--- config.mk ---
export PLATFORM = ihp-sg13g2
export DESIGN_NAME = dma_burst_reader
export DESIGN_NICKNAME = d
export VERILOG_FILES = /design/src/rtl/dma_burst_reader_pkg.sv /design/src/rtl/dma_burst_reader_stream_fifo.sv /design/src/rtl/dma_burst_reader.sv
export SDC_FILE = /design/constraint.sdc
export NUM_CORES = 1
export LEC_CHECK = 0
export BUFFER_PORTS_ARGS = -buffer_cell sg13g2_buf_2
export CAP_MARGIN = 25
export CORE_MARGIN = 20
export CORE_UTILIZATION = 39
export CTS_CLUSTER_SIZE = 8
export DETAILED_ROUTE_END_ITERATION = 16
export PLACE_DENSITY = 0.67
export SLEW_MARGIN = 20
export SYNTH_ARGS = -nofsm -noshare
export SYNTH_HDL_FRONTEND = slang
export SYNTH_HIERARCHICAL = 1
export SYNTH_SLANG_ARGS = --single-unit
--- constraint.sdc ---
create_clock -name clk -period 3.03 [get_ports clk]
set_input_delay 0.606 -clock clk [delete_from_list [all_inputs] [get_ports clk]]
set_output_delay 0.606 -clock clk [all_outputs]
set_load 0.03 [all_outputs]
--- src/rtl/dma_burst_reader_pkg.sv ---
// Shared definitions for the DMA burst reader: memory geometry and FSM encoding.
package dma_burst_reader_pkg;

  localparam int ADDR_W    = 16;
  localparam int DATA_W    = 8;
  localparam int MEM_WORDS = 32768;

  typedef enum logic [1:0] {
    ST_IDLE,
    ST_ISSUE,
    ST_DRAIN,
    ST_DONE
  } state_t;

endpackage

--- src/rtl/dma_burst_reader_stream_fifo.sv ---
// Small synchronous FIFO with occupancy count; holds read data plus a last-byte tag.
module stream_fifo #(
  parameter int WIDTH = 9,
  parameter int DEPTH = 4
) (
  input  logic                       clk,
  input  logic                       RST,
  input  logic                       push,
  input  logic [WIDTH-1:0]           wdata,
  input  logic                       pop,
  output logic [WIDTH-1:0]           rdata,
  output logic                       empty,
  output logic [$clog2(DEPTH):0]     count
);

  localparam int PTR_W = $clog2(DEPTH);
  localparam int CNT_W = PTR_W + 1;

  logic [WIDTH-1:0] storage [DEPTH];
  logic [PTR_W-1:0] wptr;
  logic [PTR_W-1:0] rptr;

  // Pointers wrap naturally because DEPTH is a power of two.
  always_ff @(posedge clk) begin
    if (RST) begin
      wptr  <= '0;
      rptr  <= '0;
      count <= '0;
    end else begin
      if (push) wptr <= wptr + PTR_W'(1);
      if (pop)  rptr <= rptr + PTR_W'(1);
      case ({push, pop})
        2'b10:   count <= count + CNT_W'(1);
        2'b01:   count <= count - CNT_W'(1);
        default: count <= count;
      endcase
    end
  end

  // NOTE: the data array is deliberately not reset; occupancy is tracked by count,
  // so stale entries are never visible and the array can map onto plain RAM/flops.
  always_ff @(posedge clk) begin
    if (push) storage[wptr] <= wdata;
  end

  assign rdata = storage[rptr];
  assign empty = (count == '0);

endmodule

--- src/rtl/dma_burst_reader.sv ---
// Streams a contiguous block of scratch-memory bytes onto a valid/ready stream,
// throttling reads so the output FIFO can absorb every byte already requested.
module dma_burst_reader #(
  parameter int ADDR_W     = dma_burst_reader_pkg::ADDR_W,
  parameter int DATA_W     = dma_burst_reader_pkg::DATA_W,
  parameter int LEN_W      = 16,
  parameter int MEM_WORDS  = dma_burst_reader_pkg::MEM_WORDS,
  parameter int FIFO_DEPTH = 4
) (
  input  logic              clk,
  input  logic              RST,
  input  logic              start,
  input  logic [ADDR_W-1:0] base_addr,
  input  logic [LEN_W-1:0]  length,
  output logic              busy,
  output logic              done,
  output logic              err,
  output logic [ADDR_W-1:0] mem_addr,
  output logic              mem_rd,
  output logic              mem_wr,
  output logic [DATA_W-1:0] mem_wdata,
  input  logic [DATA_W-1:0] mem_rdata,
  output logic [DATA_W-1:0] out_data,
  output logic              out_valid,
  input  logic              out_ready,
  output logic              out_last
);

  import dma_burst_reader_pkg::*;

  localparam int CNT_W = $clog2(FIFO_DEPTH) + 1;

  state_t            state_q, state_d;
  logic [ADDR_W-1:0] addr_q, addr_d;
  logic [LEN_W-1:0]  left_q, left_d;
  logic              err_q, err_d;
  logic              rd_inflight_q;
  logic              last_inflight_q;
  logic [LEN_W:0]    end_addr;
  logic              range_bad;
  logic              credit;
  logic              pop;
  logic              fifo_empty;
  logic [CNT_W-1:0]  fifo_count;
  logic [DATA_W:0]   fifo_head;

  assign end_addr  = (LEN_W+1)'(base_addr) + {1'b0, length};
  assign range_bad = end_addr > (LEN_W+1)'(MEM_WORDS);

  // A read may only go out if its byte is guaranteed a FIFO slot on arrival,
  // counting the read still in flight from the previous cycle.
  assign credit = ((CNT_W+1)'(fifo_count) + (CNT_W+1)'(rd_inflight_q))
                  < (CNT_W+1)'(FIFO_DEPTH);

  // NOTE: every signal written here gets a default first, so no path can infer a latch.
  always_comb begin
    state_d = state_q;
    addr_d  = addr_q;
    left_d  = left_q;
    err_d   = 1'b0;
    mem_rd  = 1'b0;
    case (state_q)
      ST_IDLE: begin
        if (start) begin
          if (length == '0) begin
            state_d = ST_DONE;
          end else if (range_bad) begin
            err_d = 1'b1;
          end else begin
            addr_d  = base_addr;
            left_d  = length;
            state_d = ST_ISSUE;
          end
        end
      end
      ST_ISSUE: begin
        if (credit) begin
          mem_rd = 1'b1;
          addr_d = addr_q + ADDR_W'(1);
          left_d = left_q - LEN_W'(1);
          if (left_q == LEN_W'(1)) state_d = ST_DRAIN;
        end
      end
      ST_DRAIN: begin
        if (pop && out_last) state_d = ST_DONE;
      end
      ST_DONE:  state_d = ST_IDLE;
      default:  state_d = ST_IDLE;
    endcase
  end

  // NOTE: sequential state uses non-blocking assignments only, so every register
  // samples the pre-edge values regardless of statement order.
  always_ff @(posedge clk) begin
    if (RST) begin
      state_q         <= ST_IDLE;
      addr_q          <= '0;
      left_q          <= '0;
      err_q           <= 1'b0;
      rd_inflight_q   <= 1'b0;
      last_inflight_q <= 1'b0;
    end else begin
      state_q         <= state_d;
      addr_q          <= addr_d;
      left_q          <= left_d;
      err_q           <= err_d;
      rd_inflight_q   <= mem_rd;
      last_inflight_q <= mem_rd && (left_q == LEN_W'(1));
    end
  end

  // Memory data returns one cycle after the strobe, together with its last tag.
  stream_fifo #(
    .WIDTH (DATA_W + 1),
    .DEPTH (FIFO_DEPTH)
  ) u_fifo (
    .clk   (clk),
    .RST   (RST),
    .push  (rd_inflight_q),
    .wdata ({last_inflight_q, mem_rdata}),
    .pop   (pop),
    .rdata (fifo_head),
    .empty (fifo_empty),
    .count (fifo_count)
  );

  assign out_valid = !fifo_empty;
  assign out_data  = fifo_head[DATA_W-1:0];
  assign out_last  = out_valid && fifo_head[DATA_W];
  assign pop       = out_valid && out_ready;

  assign busy      = (state_q == ST_ISSUE) || (state_q == ST_DRAIN);
  assign done      = (state_q == ST_DONE);
  assign err       = err_q;
  assign mem_addr  = addr_q;
  assign mem_wr    = 1'b0;
  assign mem_wdata = '0;

endmodule

==> results of run 1 <==
-- tightest hold or removal path, stage by stage, from the launching register on --
cell and delay (ps):
dfrbpq_1 180, o21ai_1 50, o21ai_1 50
-- power by group through the flow --
stage | registers [mW] | clock network (mW) | logic (mW)
6_report | 1.68 | 1.16 | 0.690
5_1_grt | 1.69 | 1.23 | 0.752
4_1_cts | 1.68 | 1.18 | 0.691
3_3_place_gp | 1.69 | 0 | 0.686
3_5_place_dp | 1.70 | 0 | 0.687
2_1_floorplan | 1.68 | 0 | 0.558
-- metrics by stage --
step	total power, mW	instance area (µm²)	worst slack, ps
after floorplan	2.242	11700	687.9
after global placement	2.378	11460	305.4
after detailed placement	2.382	11460	230.2
after CTS	3.557	12290	527.9
after global routing	3.672	12290	298.2
final	3.528	12290	460.2
-- cell families after synthesis --
logic type,Yosys count
muxes,56
other,3
xor gates and xnor gates,25
buffers and inverters,98
and+or+nand+nor,279
AOI/OAI and AO/OA,159
DFF,82
-- cell type report --
type / instances / area [µm²]
Timing Repair Buffer: 114 / 961.6
Multi-Input combinational cell: 519 / 5694
Sequential cell: 82 / 4017
Clock inverter: 14 / 76.20
Fill cell: 1713 / 15020
Clock buffer: 17 / 749.3
Tie cell: 91 / 660.4
Inverter: 23 / 128.8
-- cells in the final DEF, fill, tap and decap left out, types with 22 or more instances in the layout --
cell type / count
dfrbpq_1: 82
o21ai_1: 76
buf_1: 40
mux2_1: 43
nor2_1: 61
a21oi_1: 29
tiehi: 82
buf_2: 74
a21o_1: 22
inv_1: 35
nand2_1: 53
nand3_1: 33
nor3_1: 23
-- state kept, by name, indices dropped and copies added (netlist names), 2 cells and up, named ones only --
| name | flops |
|---|---|
| left_q | 16 |
| mem_addr | 16 |
| state_q | 2 |
| u_fifo/count | 3 |
| u_fifo/rptr | 2 |
| u_fifo/storage | 36 |
| u_fifo/wptr | 2 |
-- metal layers --
layer,share of wire,vias up
Metal4,0.036,0
Metal3,0.48,103
Metal2,0.48,2311
Metal5,0,-
Metal1,-,2726
-- path summary, 6_finish.rpt --
kind	startpoint	endpoint	slack, ps	cells after the start
min reg2reg	left_q[12]	left_q[12]	310	2
max reg2reg	state_q[0]	mem_addr[12]	1130	9
max	length[0]	mem_addr[12]	460	13
min	left_q[12]	left_q[12]	310	2
==> results.yml, run 1 <==
run_status:
  status: "finished, violations left"
  violations: "fanout limit"
synth:
  yosysTopAreaCell: "dfrbpq_1"
  synth-seq-cells: 82
  postSynthCellCount: 702
  synth_xor_area_frac: 0.03282
  synth_cell_type_count: 43
  synth-simple-area-share: 0.2264
  synth.top_cells.by_area: "dfrbpq_1 36%, mux2_1 7.1%, o21ai_1 6.2%"
  ys.flop_type: "dfrbpq_1"
  synth.cell_area_um2: 11060
  synth_top_area_frac: 0.3633
  ys_warn_count: 4
  synth_most_common_cell: "dfrbpq_1"
  synth_mux_area_frac: 0.1088
  yosysSeqAreaShare: 0.3633
  synth-compound-area-share: 0.1468
  synth_comb_area_leader: "simple AND/OR/NAND/NOR gates"
  yosys-top-cells-count: "82 x dfrbpq_1, 76 x o21ai_1, 61 x nor2_1"
  avgSynthCellArea_um2: 15.75
setup_path:
  crit_arrival_ps: 2730
  crit_path_end_kind: "flip-flop"
  crit_fanout: 8
  cpMostUsedCell: "a21o_1"
  critPathMaxStageDelay_ps: 380
  crit_type: "primary input to flip-flop"
  path_delay_family: "compound AO/OA/AOI/OAI gates"
  critPathRequiredTime_ps: 3190
  startpoint_type: "primary input"
  worstPathCellList: "buf_2, a21o_1, a221oi_1, a22oi_1, a22oi_1, mux2_2, a21o_1, nor4_2, a21o_1, buf_1, buf_1, nand2_1, o21ai_1"
  worst-path-buf-inv: 3
  cp_slowest_cell: "a221oi_1"
clock_network:
  cts_made_buffers: 17
  h-tree-depth: 4
  post_cts_resized: 0
  clock-sinks: 82
  cts_tree: "built"
  insertion_delay_ps: 290
  cts_hold_buffers: 0
  cts_setup_buffers: 0
  clk_pin_slew_worst_paths_ps: 30
  clockRootBuffer: "buf_8"
  cts_buffer_depth: 2
global_routing:
  grt_pass1_wl_um: 33880
  metal2_usage: 0.1556
  grt_usage: 0.06801
  first_global_vias: 5257
  grt.overflow.total: 0
  grt_antenna_before_repair: 0
  top_usage_layer: "Metal2"
  grt_max_degree: 17
  metal4_usage: 0
  grtUsagemetal3: 0.1198
drt:
  drtIter0Drc: 299
  post_drt_wl_per_cell_um: 25.35
  wl_metal2_um: 10460
  num_vias: 5140
  vias_per_cell: 5.977
  wl_metal4_um: 779
  drc: 0
  drt-total-wl_um: 21800
  wl_metal3_um: 10560
  antenna_left: 0
  drtPass1Iterations: 4
floorplanning:
  core_area_um2: 27310
  nWellTaps: 0
  initial_core_util: 0.4050
  ios: 83
  die-width_um: 208.4
  rows: 43
  die_y_um: 208.4
  dieArea_um2: 43430
timing:
  post-route-period-util: 0.8481
  fin_crit_ps: 2570
  fin_worst_skew_ps: 6.928
  rsz0062_at_grt: "false"
  final_hold_viol_count: 0
  slew_violations: 0
  fmax_mhz: 389.1
  hold_slack_ps: 305.1
  fin_tns_setup_ps: 0
  report.final.setup_viol: 0
  drv_fanout: 1
  slew_headroom: 0.8172
  tightestPinTransition_ps: 458.3
final_layout:
  final_cells: 860
  n_antenna_cell: 0
  synthToLayoutAreaGrowth_pct: 11.11
  nNetsFinal: 892
  final_util: 0.4500
  drive_above_1_share: 0.1302
power:
  leakage_nw: 988.9
  internal_power_mw: 2.741
  p_comb_frac: 0.196
  pwr-share-seq: 0.477
  vdd_drop_max_mv: 2.859
  clkPwrFrac: 0.328
  power_switching_mw: 0.7855
  powerDensity_nw_per_um2: 287.1
  swShare: 0.2227
placement:
  globalplace.congestion: 0.5398
  hpwl_um: 17590
  numPortBuffers: 73
  placedCellCount: 829
min_path:
  hp-class: "flip-flop to flip-flop"
job:
  maxCapViolCount: 0
Power figures use the tool's default switching activity.
==> run 2: changes to the inputs <==
clock period = 2.6 ns   (was 3.03 ns; I/O delays follow)
==> run 2 against run 1 <==
Against the previous run: count of clock-buffer cells in the layout unchanged; clock skew increased by 4.1 ps; worst hold slack got worse by 5.5 ps; combinational power increased by 18%; clock power increased by 17%; sequential power increased by 17%; largest cell class unchanged; register-to-register slack got worse by 410 ps; total power increased by 18%; wire length increased by 4.4%; critical path type unchanged; the run still ends with fanout limit unresolved; first-iteration DRC count unchanged.
==> results.yml, run 2 (same netlist as run 1, synthesis figures left out) <==
run_status:
  status: "finished, violations left"
  violations: "fanout limit"
placement:
  hpwl_um: 18170
  globalplace.congestion: 0.5426
  placed_area_um2: 11570
  post-place-ws_ps: 3.237
  numPortBuffers: 73
floorplanning:
  ios: 83
  dieArea_um2: 43430
  nWellTaps: 0
  core_area_um2: 27310
  rows: 43
  die-width_um: 208.4
  die_y_um: 208.4
  initial_core_util: 0.4050
setup_path:
  reg2reg_slack_ps: 720
  crit_fanout: 8
  startpoint_type: "primary input"
  reg2regPathDepth: 10
  worstPathCellList: "buf_2, xor2_1, nand3_1, a221oi_1, o21ai_1, mux2_1, nand4_1, nor3_1, a21o_1, buf_2, buf_8, nand2_1, o21ai_1"
  worstReg2RegStart: "left_q[3]"
  cp_slowest_cell: "a221oi_1"
  crit_type: "primary input to flip-flop"
  crit_path_end_kind: "flip-flop"
  critPathRequiredTime_ps: 2760
  crit_arrival_ps: 2510
  critPathMaxStageDelay_ps: 260
  worstReg2RegEnd: "left_q[14]"
clock_network:
  clock-sinks: 82
  cts_made_buffers: 17
  cts_hold_buffers: 0
  cts_buffer_depth: 2
  clk_pin_slew_worst_paths_ps: 30
  insertion_delay_ps: 300
  cts_setup_buffers: 0
  cts_tree: "built"
  clockRootBuffer: "buf_8"
  post_cts_resized: 0
  h-tree-depth: 4
drt:
  num_vias: 5229
  antenna_left: 0
  drt-total-wl_um: 22760
  drtIter0Drc: 299
  wl_metal3_um: 10870
  post_drt_wl_per_cell_um: 26.22
  drc: 0
  drtPass1Iterations: 4
  wl_metal2_um: 10930
  wl_metal4_um: 955
  vias_per_cell: 6.024
timing:
  final_hold_viol_count: 0
  tightestPinTransition_ps: 342.4
  post-route-period-util: 0.9020
  fin_crit_ps: 2345
  fmax_mhz: 426.4
  worst_slack_ps: 254.9
  report.final.setup_viol: 0
  drv_fanout: 1
  rsz0062_at_grt: "false"
  slew_headroom: 0.8635
  slew_violations: 0
  fin_tns_setup_ps: 0
  fin_worst_skew_ps: 11.03
power:
  leakage_nw: 996.0
  vdd_drop_max_mv: 5.087
  power.total_mw: 4.146
  powerDensity_nw_per_um2: 334.5
global_routing:
  grt_pass1_wl_um: 35700
  grt_max_degree: 17
  grt.overflow.total: 0
  grt_antenna_before_repair: 0
  first_global_vias: 5473
  grt_usage: 0.07165
job:
  maxCapViolCount: 0
final_layout:
  final_cell_mix: "82 x dfrbpq_1, 82 x tiehi, 79 x buf_2, 76 x o21ai_1, 61 x nor2_1"
  n_antenna_cell: 0
  synthToLayoutAreaGrowth_pct: 12.08
  final_util: 0.4539
  final_cell_area_um2: 12390
  regMostFlops: "u_fifo/storage"
  drive_above_1_share: 0.1382
  nNetsFinal: 900
  largest_register_ff_count: 36
min_path:
  min_to: "left_q[14]"
  hp-class: "flip-flop to flip-flop"
  hold_depth: 2
  hp-start: "left_q[14]"
## run 2: cell count changes in the layout (fill, tap and decap cells not counted), sizes merged
cell	previous run	this run
buf	131	139
## run 2: report_power, final
part           switching [mW]  total, mW  internal, mW
Combinational           0.441      0.813         0.372
Sequential             0.0732       1.97          1.89
Clock                   0.428       1.36         0.936
## run 2: final cells by class
cell class | count | area (µm²)
tie | 91 | 660.4
fill | 1649 | 14910
sequential | 82 | 4017
multi-input combinational | 519 | 5694
clock inverter | 14 | 76.20
clock buffer | 17 | 749.3
inverter | 23 | 128.8
timing repair buffer | 122 | 1069
## run 2: worst max path at each step
stage	slack [ps]	startpoint	endpoint	depth (start not counted)
after floorplan	340	length[0]	mem_addr[10]	15
after global placement	70	length[0]	mem_addr[9]	13
after detailed placement	3	length[0]	mem_addr[5]	13
after CTS	310	length[0]	mem_addr[5]	13
after global routing	80	length[0]	mem_addr[5]	13
final	250	base_addr[6]	left_q[6]	13
## run 2: layer usage
layer	vias to the layer above	global-route usage	part of all wire
Metal2	2380	0.1628	0.48
Metal5	-	0	0
Metal4	0	0.003824	0.042
Metal1	2742	-	-
Metal3	107	0.1241	0.48
## run 2: critical path, delay by kind of cell
kind	cells	cell delay [ps]
buf+inv	3	410
compound gates	4	680
xor+xnor	1	230
simple gates	4	510
mux	1	170
## run 2: through the flow
step	hold slack, ps	instances
2_1_floorplan	277.8	790
3_3_place_gp	295.1	837
3_5_place_dp	292.3	837
4_1_cts	300.3	868
5_1_grt	316.3	868
6_report	299.6	868
==> run 3: changes to the inputs <==
PLACE_DENSITY = not set   (was 0.67)
==> run 3 against run 2 <==
Against the previous run: the flow still finishes with violations (fanout limit); total power decreased by 0.28%; sequential power about the same; via count decreased by 1.2%; largest power group unchanged.
==> results.yml, run 3 (same netlist as run 1, synthesis figures left out) <==
drt:
  vias_per_cell: 5.944
  antenna_left: 0
  num_vias: 5165
  drt-total-wl_um: 22150
  drtPass1Iterations: 4
  drtIter0Drc: 291
  drc: 0
  post_drt_wl_per_cell_um: 25.49
final_layout:
  n_antenna_cell: 0
  final_cell_area_um2: 12420
  final_cell_mix: "82 x dfrbpq_1, 82 x tiehi, 76 x o21ai_1, 74 x buf_2, 61 x nor2_1"
  fillCellCount: 1692
  regMostFlops: "u_fifo/storage"
  final_cells: 869
  nNetsFinal: 901
  synthToLayoutAreaGrowth_pct: 12.29
  drive_above_1_share: 0.1335
  final_util: 0.4548
  largest_register_ff_count: 36
clock_network:
  post_cts_resized: 0
  cts_hold_buffers: 0
  insertion_delay_ps: 300
  clk_pin_slew_worst_paths_ps: 30
  h-tree-depth: 4
  cts_made_buffers: 17
  cts_tree: "built"
  clockRootBuffer: "buf_8"
  clock-sinks: 82
  cts_setup_buffers: 0
  cts_buffer_depth: 2
floorplanning:
  initial_core_util: 0.4050
  ios: 83
  dieArea_um2: 43430
  core_area_um2: 27310
  nWellTaps: 0
  die-width_um: 208.4
  rows: 43
  die_y_um: 208.4
timing:
  post-route-period-util: 0.8759
  fmax_mhz: 439.1
  fin_crit_ps: 2277
  fin_tns_setup_ps: 0
  worst_slack_ps: 322.7
  rsz0062_at_grt: "false"
  fin_worst_skew_ps: 11.77
  hold_slack_ps: 297.3
  report.final.setup_viol: 0
  drv_fanout: 1
  slew_headroom: 0.8578
  slew_violations: 0
  final_hold_viol_count: 0
  tightestPinTransition_ps: 356.6
power:
  pwr-share-seq: 0.475
  powerDensity_nw_per_um2: 332.9
  clkPwrFrac: 0.328
  swShare: 0.2246
  p_comb_frac: 0.196
  power.total_mw: 4.134
  power_switching_mw: 0.9286
  leakage_nw: 989.1
  internal_power_mw: 3.204
  vdd_drop_max_mv: 6.124
placement:
  numPortBuffers: 73
  placedCellCount: 838
  placed_area_um2: 11590
  globalplace.congestion: 0.5293
  hpwl_um: 17850
  post-place-ws_ps: 62.80
run_status:
  status: "finished, violations left"
  violations: "fanout limit"
global_routing:
  grt_usage: 0.07022
  grt_antenna_before_repair: 0
  grt.overflow.total: 0
  first_global_vias: 5385
  grt_pass1_wl_um: 34790
  grt_max_degree: 17
setup_path:
  crit_arrival_ps: 2440
  critPathMaxStageDelay_ps: 240
  startpoint_type: "primary input"
  cpMostUsedCell: "nand3_1"
  crit_fanout: 8
  critPathRequiredTime_ps: 2760
  crit_type: "primary input to flip-flop"
  cp_slowest_cell: "a21o_1"
  worstPathCellList: "buf_2, a21o_1, a221oi_1, buf_1, nand3b_1, nand3_1, mux2_2, nand3_1, nor4_2, a21o_1, buf_1, nand3_1, o21ai_1"
  crit_path_end_kind: "flip-flop"
job:
  maxCapViolCount: 0
min_path:
  hp-class: "flip-flop to flip-flop"
==> run 3: cell count changes in the layout (fill, tap and decap cells not counted) <==
cell,before,now
buf_4,1,0
buf_1,40,45
buf_2,79,74
buf_8,3,5
==> run 3: worst paths after layout <==
kind | startpoint | to | slack [ps] | cells after the start
worst min register to register | left_q[12] | left_q[12] | 300 | 2
worst min-delay path | left_q[12] | left_q[12] | 300 | 2
worst max-delay path | length[0] | mem_addr[11] | 320 | 13
worst max register to register | left_q[3] | left_q[14] | 690 | 10
==> run 3: final cells by class <==
class / instances / area (µm²) / area share
sequential: 82 / 4017 / 0.3235
clock buffer: 17 / 749.3 / 0.06034
inverter: 23 / 128.8 / 0.01037
clock inverter: 14 / 76.20 / 0.006137
tie: 91 / 660.4 / 0.05319
multi-input combinational: 519 / 5694 / 0.4585
timing repair buffer: 123 / 1092 / 0.08796
==> run 3: power groups by stage <==
stage / sequential (mW) / clock [mW] / combinational, mW
6_report: 1.96 / 1.36 / 0.812
5_1_grt: 1.98 / 1.43 / 0.890
4_1_cts: 1.97 / 1.38 / 0.815
3_5_place_dp: 1.98 / 0 / 0.809
3_3_place_gp: 1.98 / 0 / 0.806
2_1_floorplan: 1.96 / 0 / 0.650
==> run 3: critical path, delay by kind of cell <==
| family | cells | cell delay (ps) |
|---|---|---|
| mux | 1 | 190 |
| simple gates | 5 | 660 |
| buf+inv | 3 | 440 |
| compound gates | 4 | 630 |
==> run 3: layer usage <==
metal   wire [µm]  part of all wire  global-route usage  vias up
Metal1          -                 -                   -     2748
Metal5          0                 0                   0        -
Metal2      10910              0.49              0.1633     2304
Metal4        701             0.032           0.0006202        0
Metal3      10530              0.48              0.1211      113
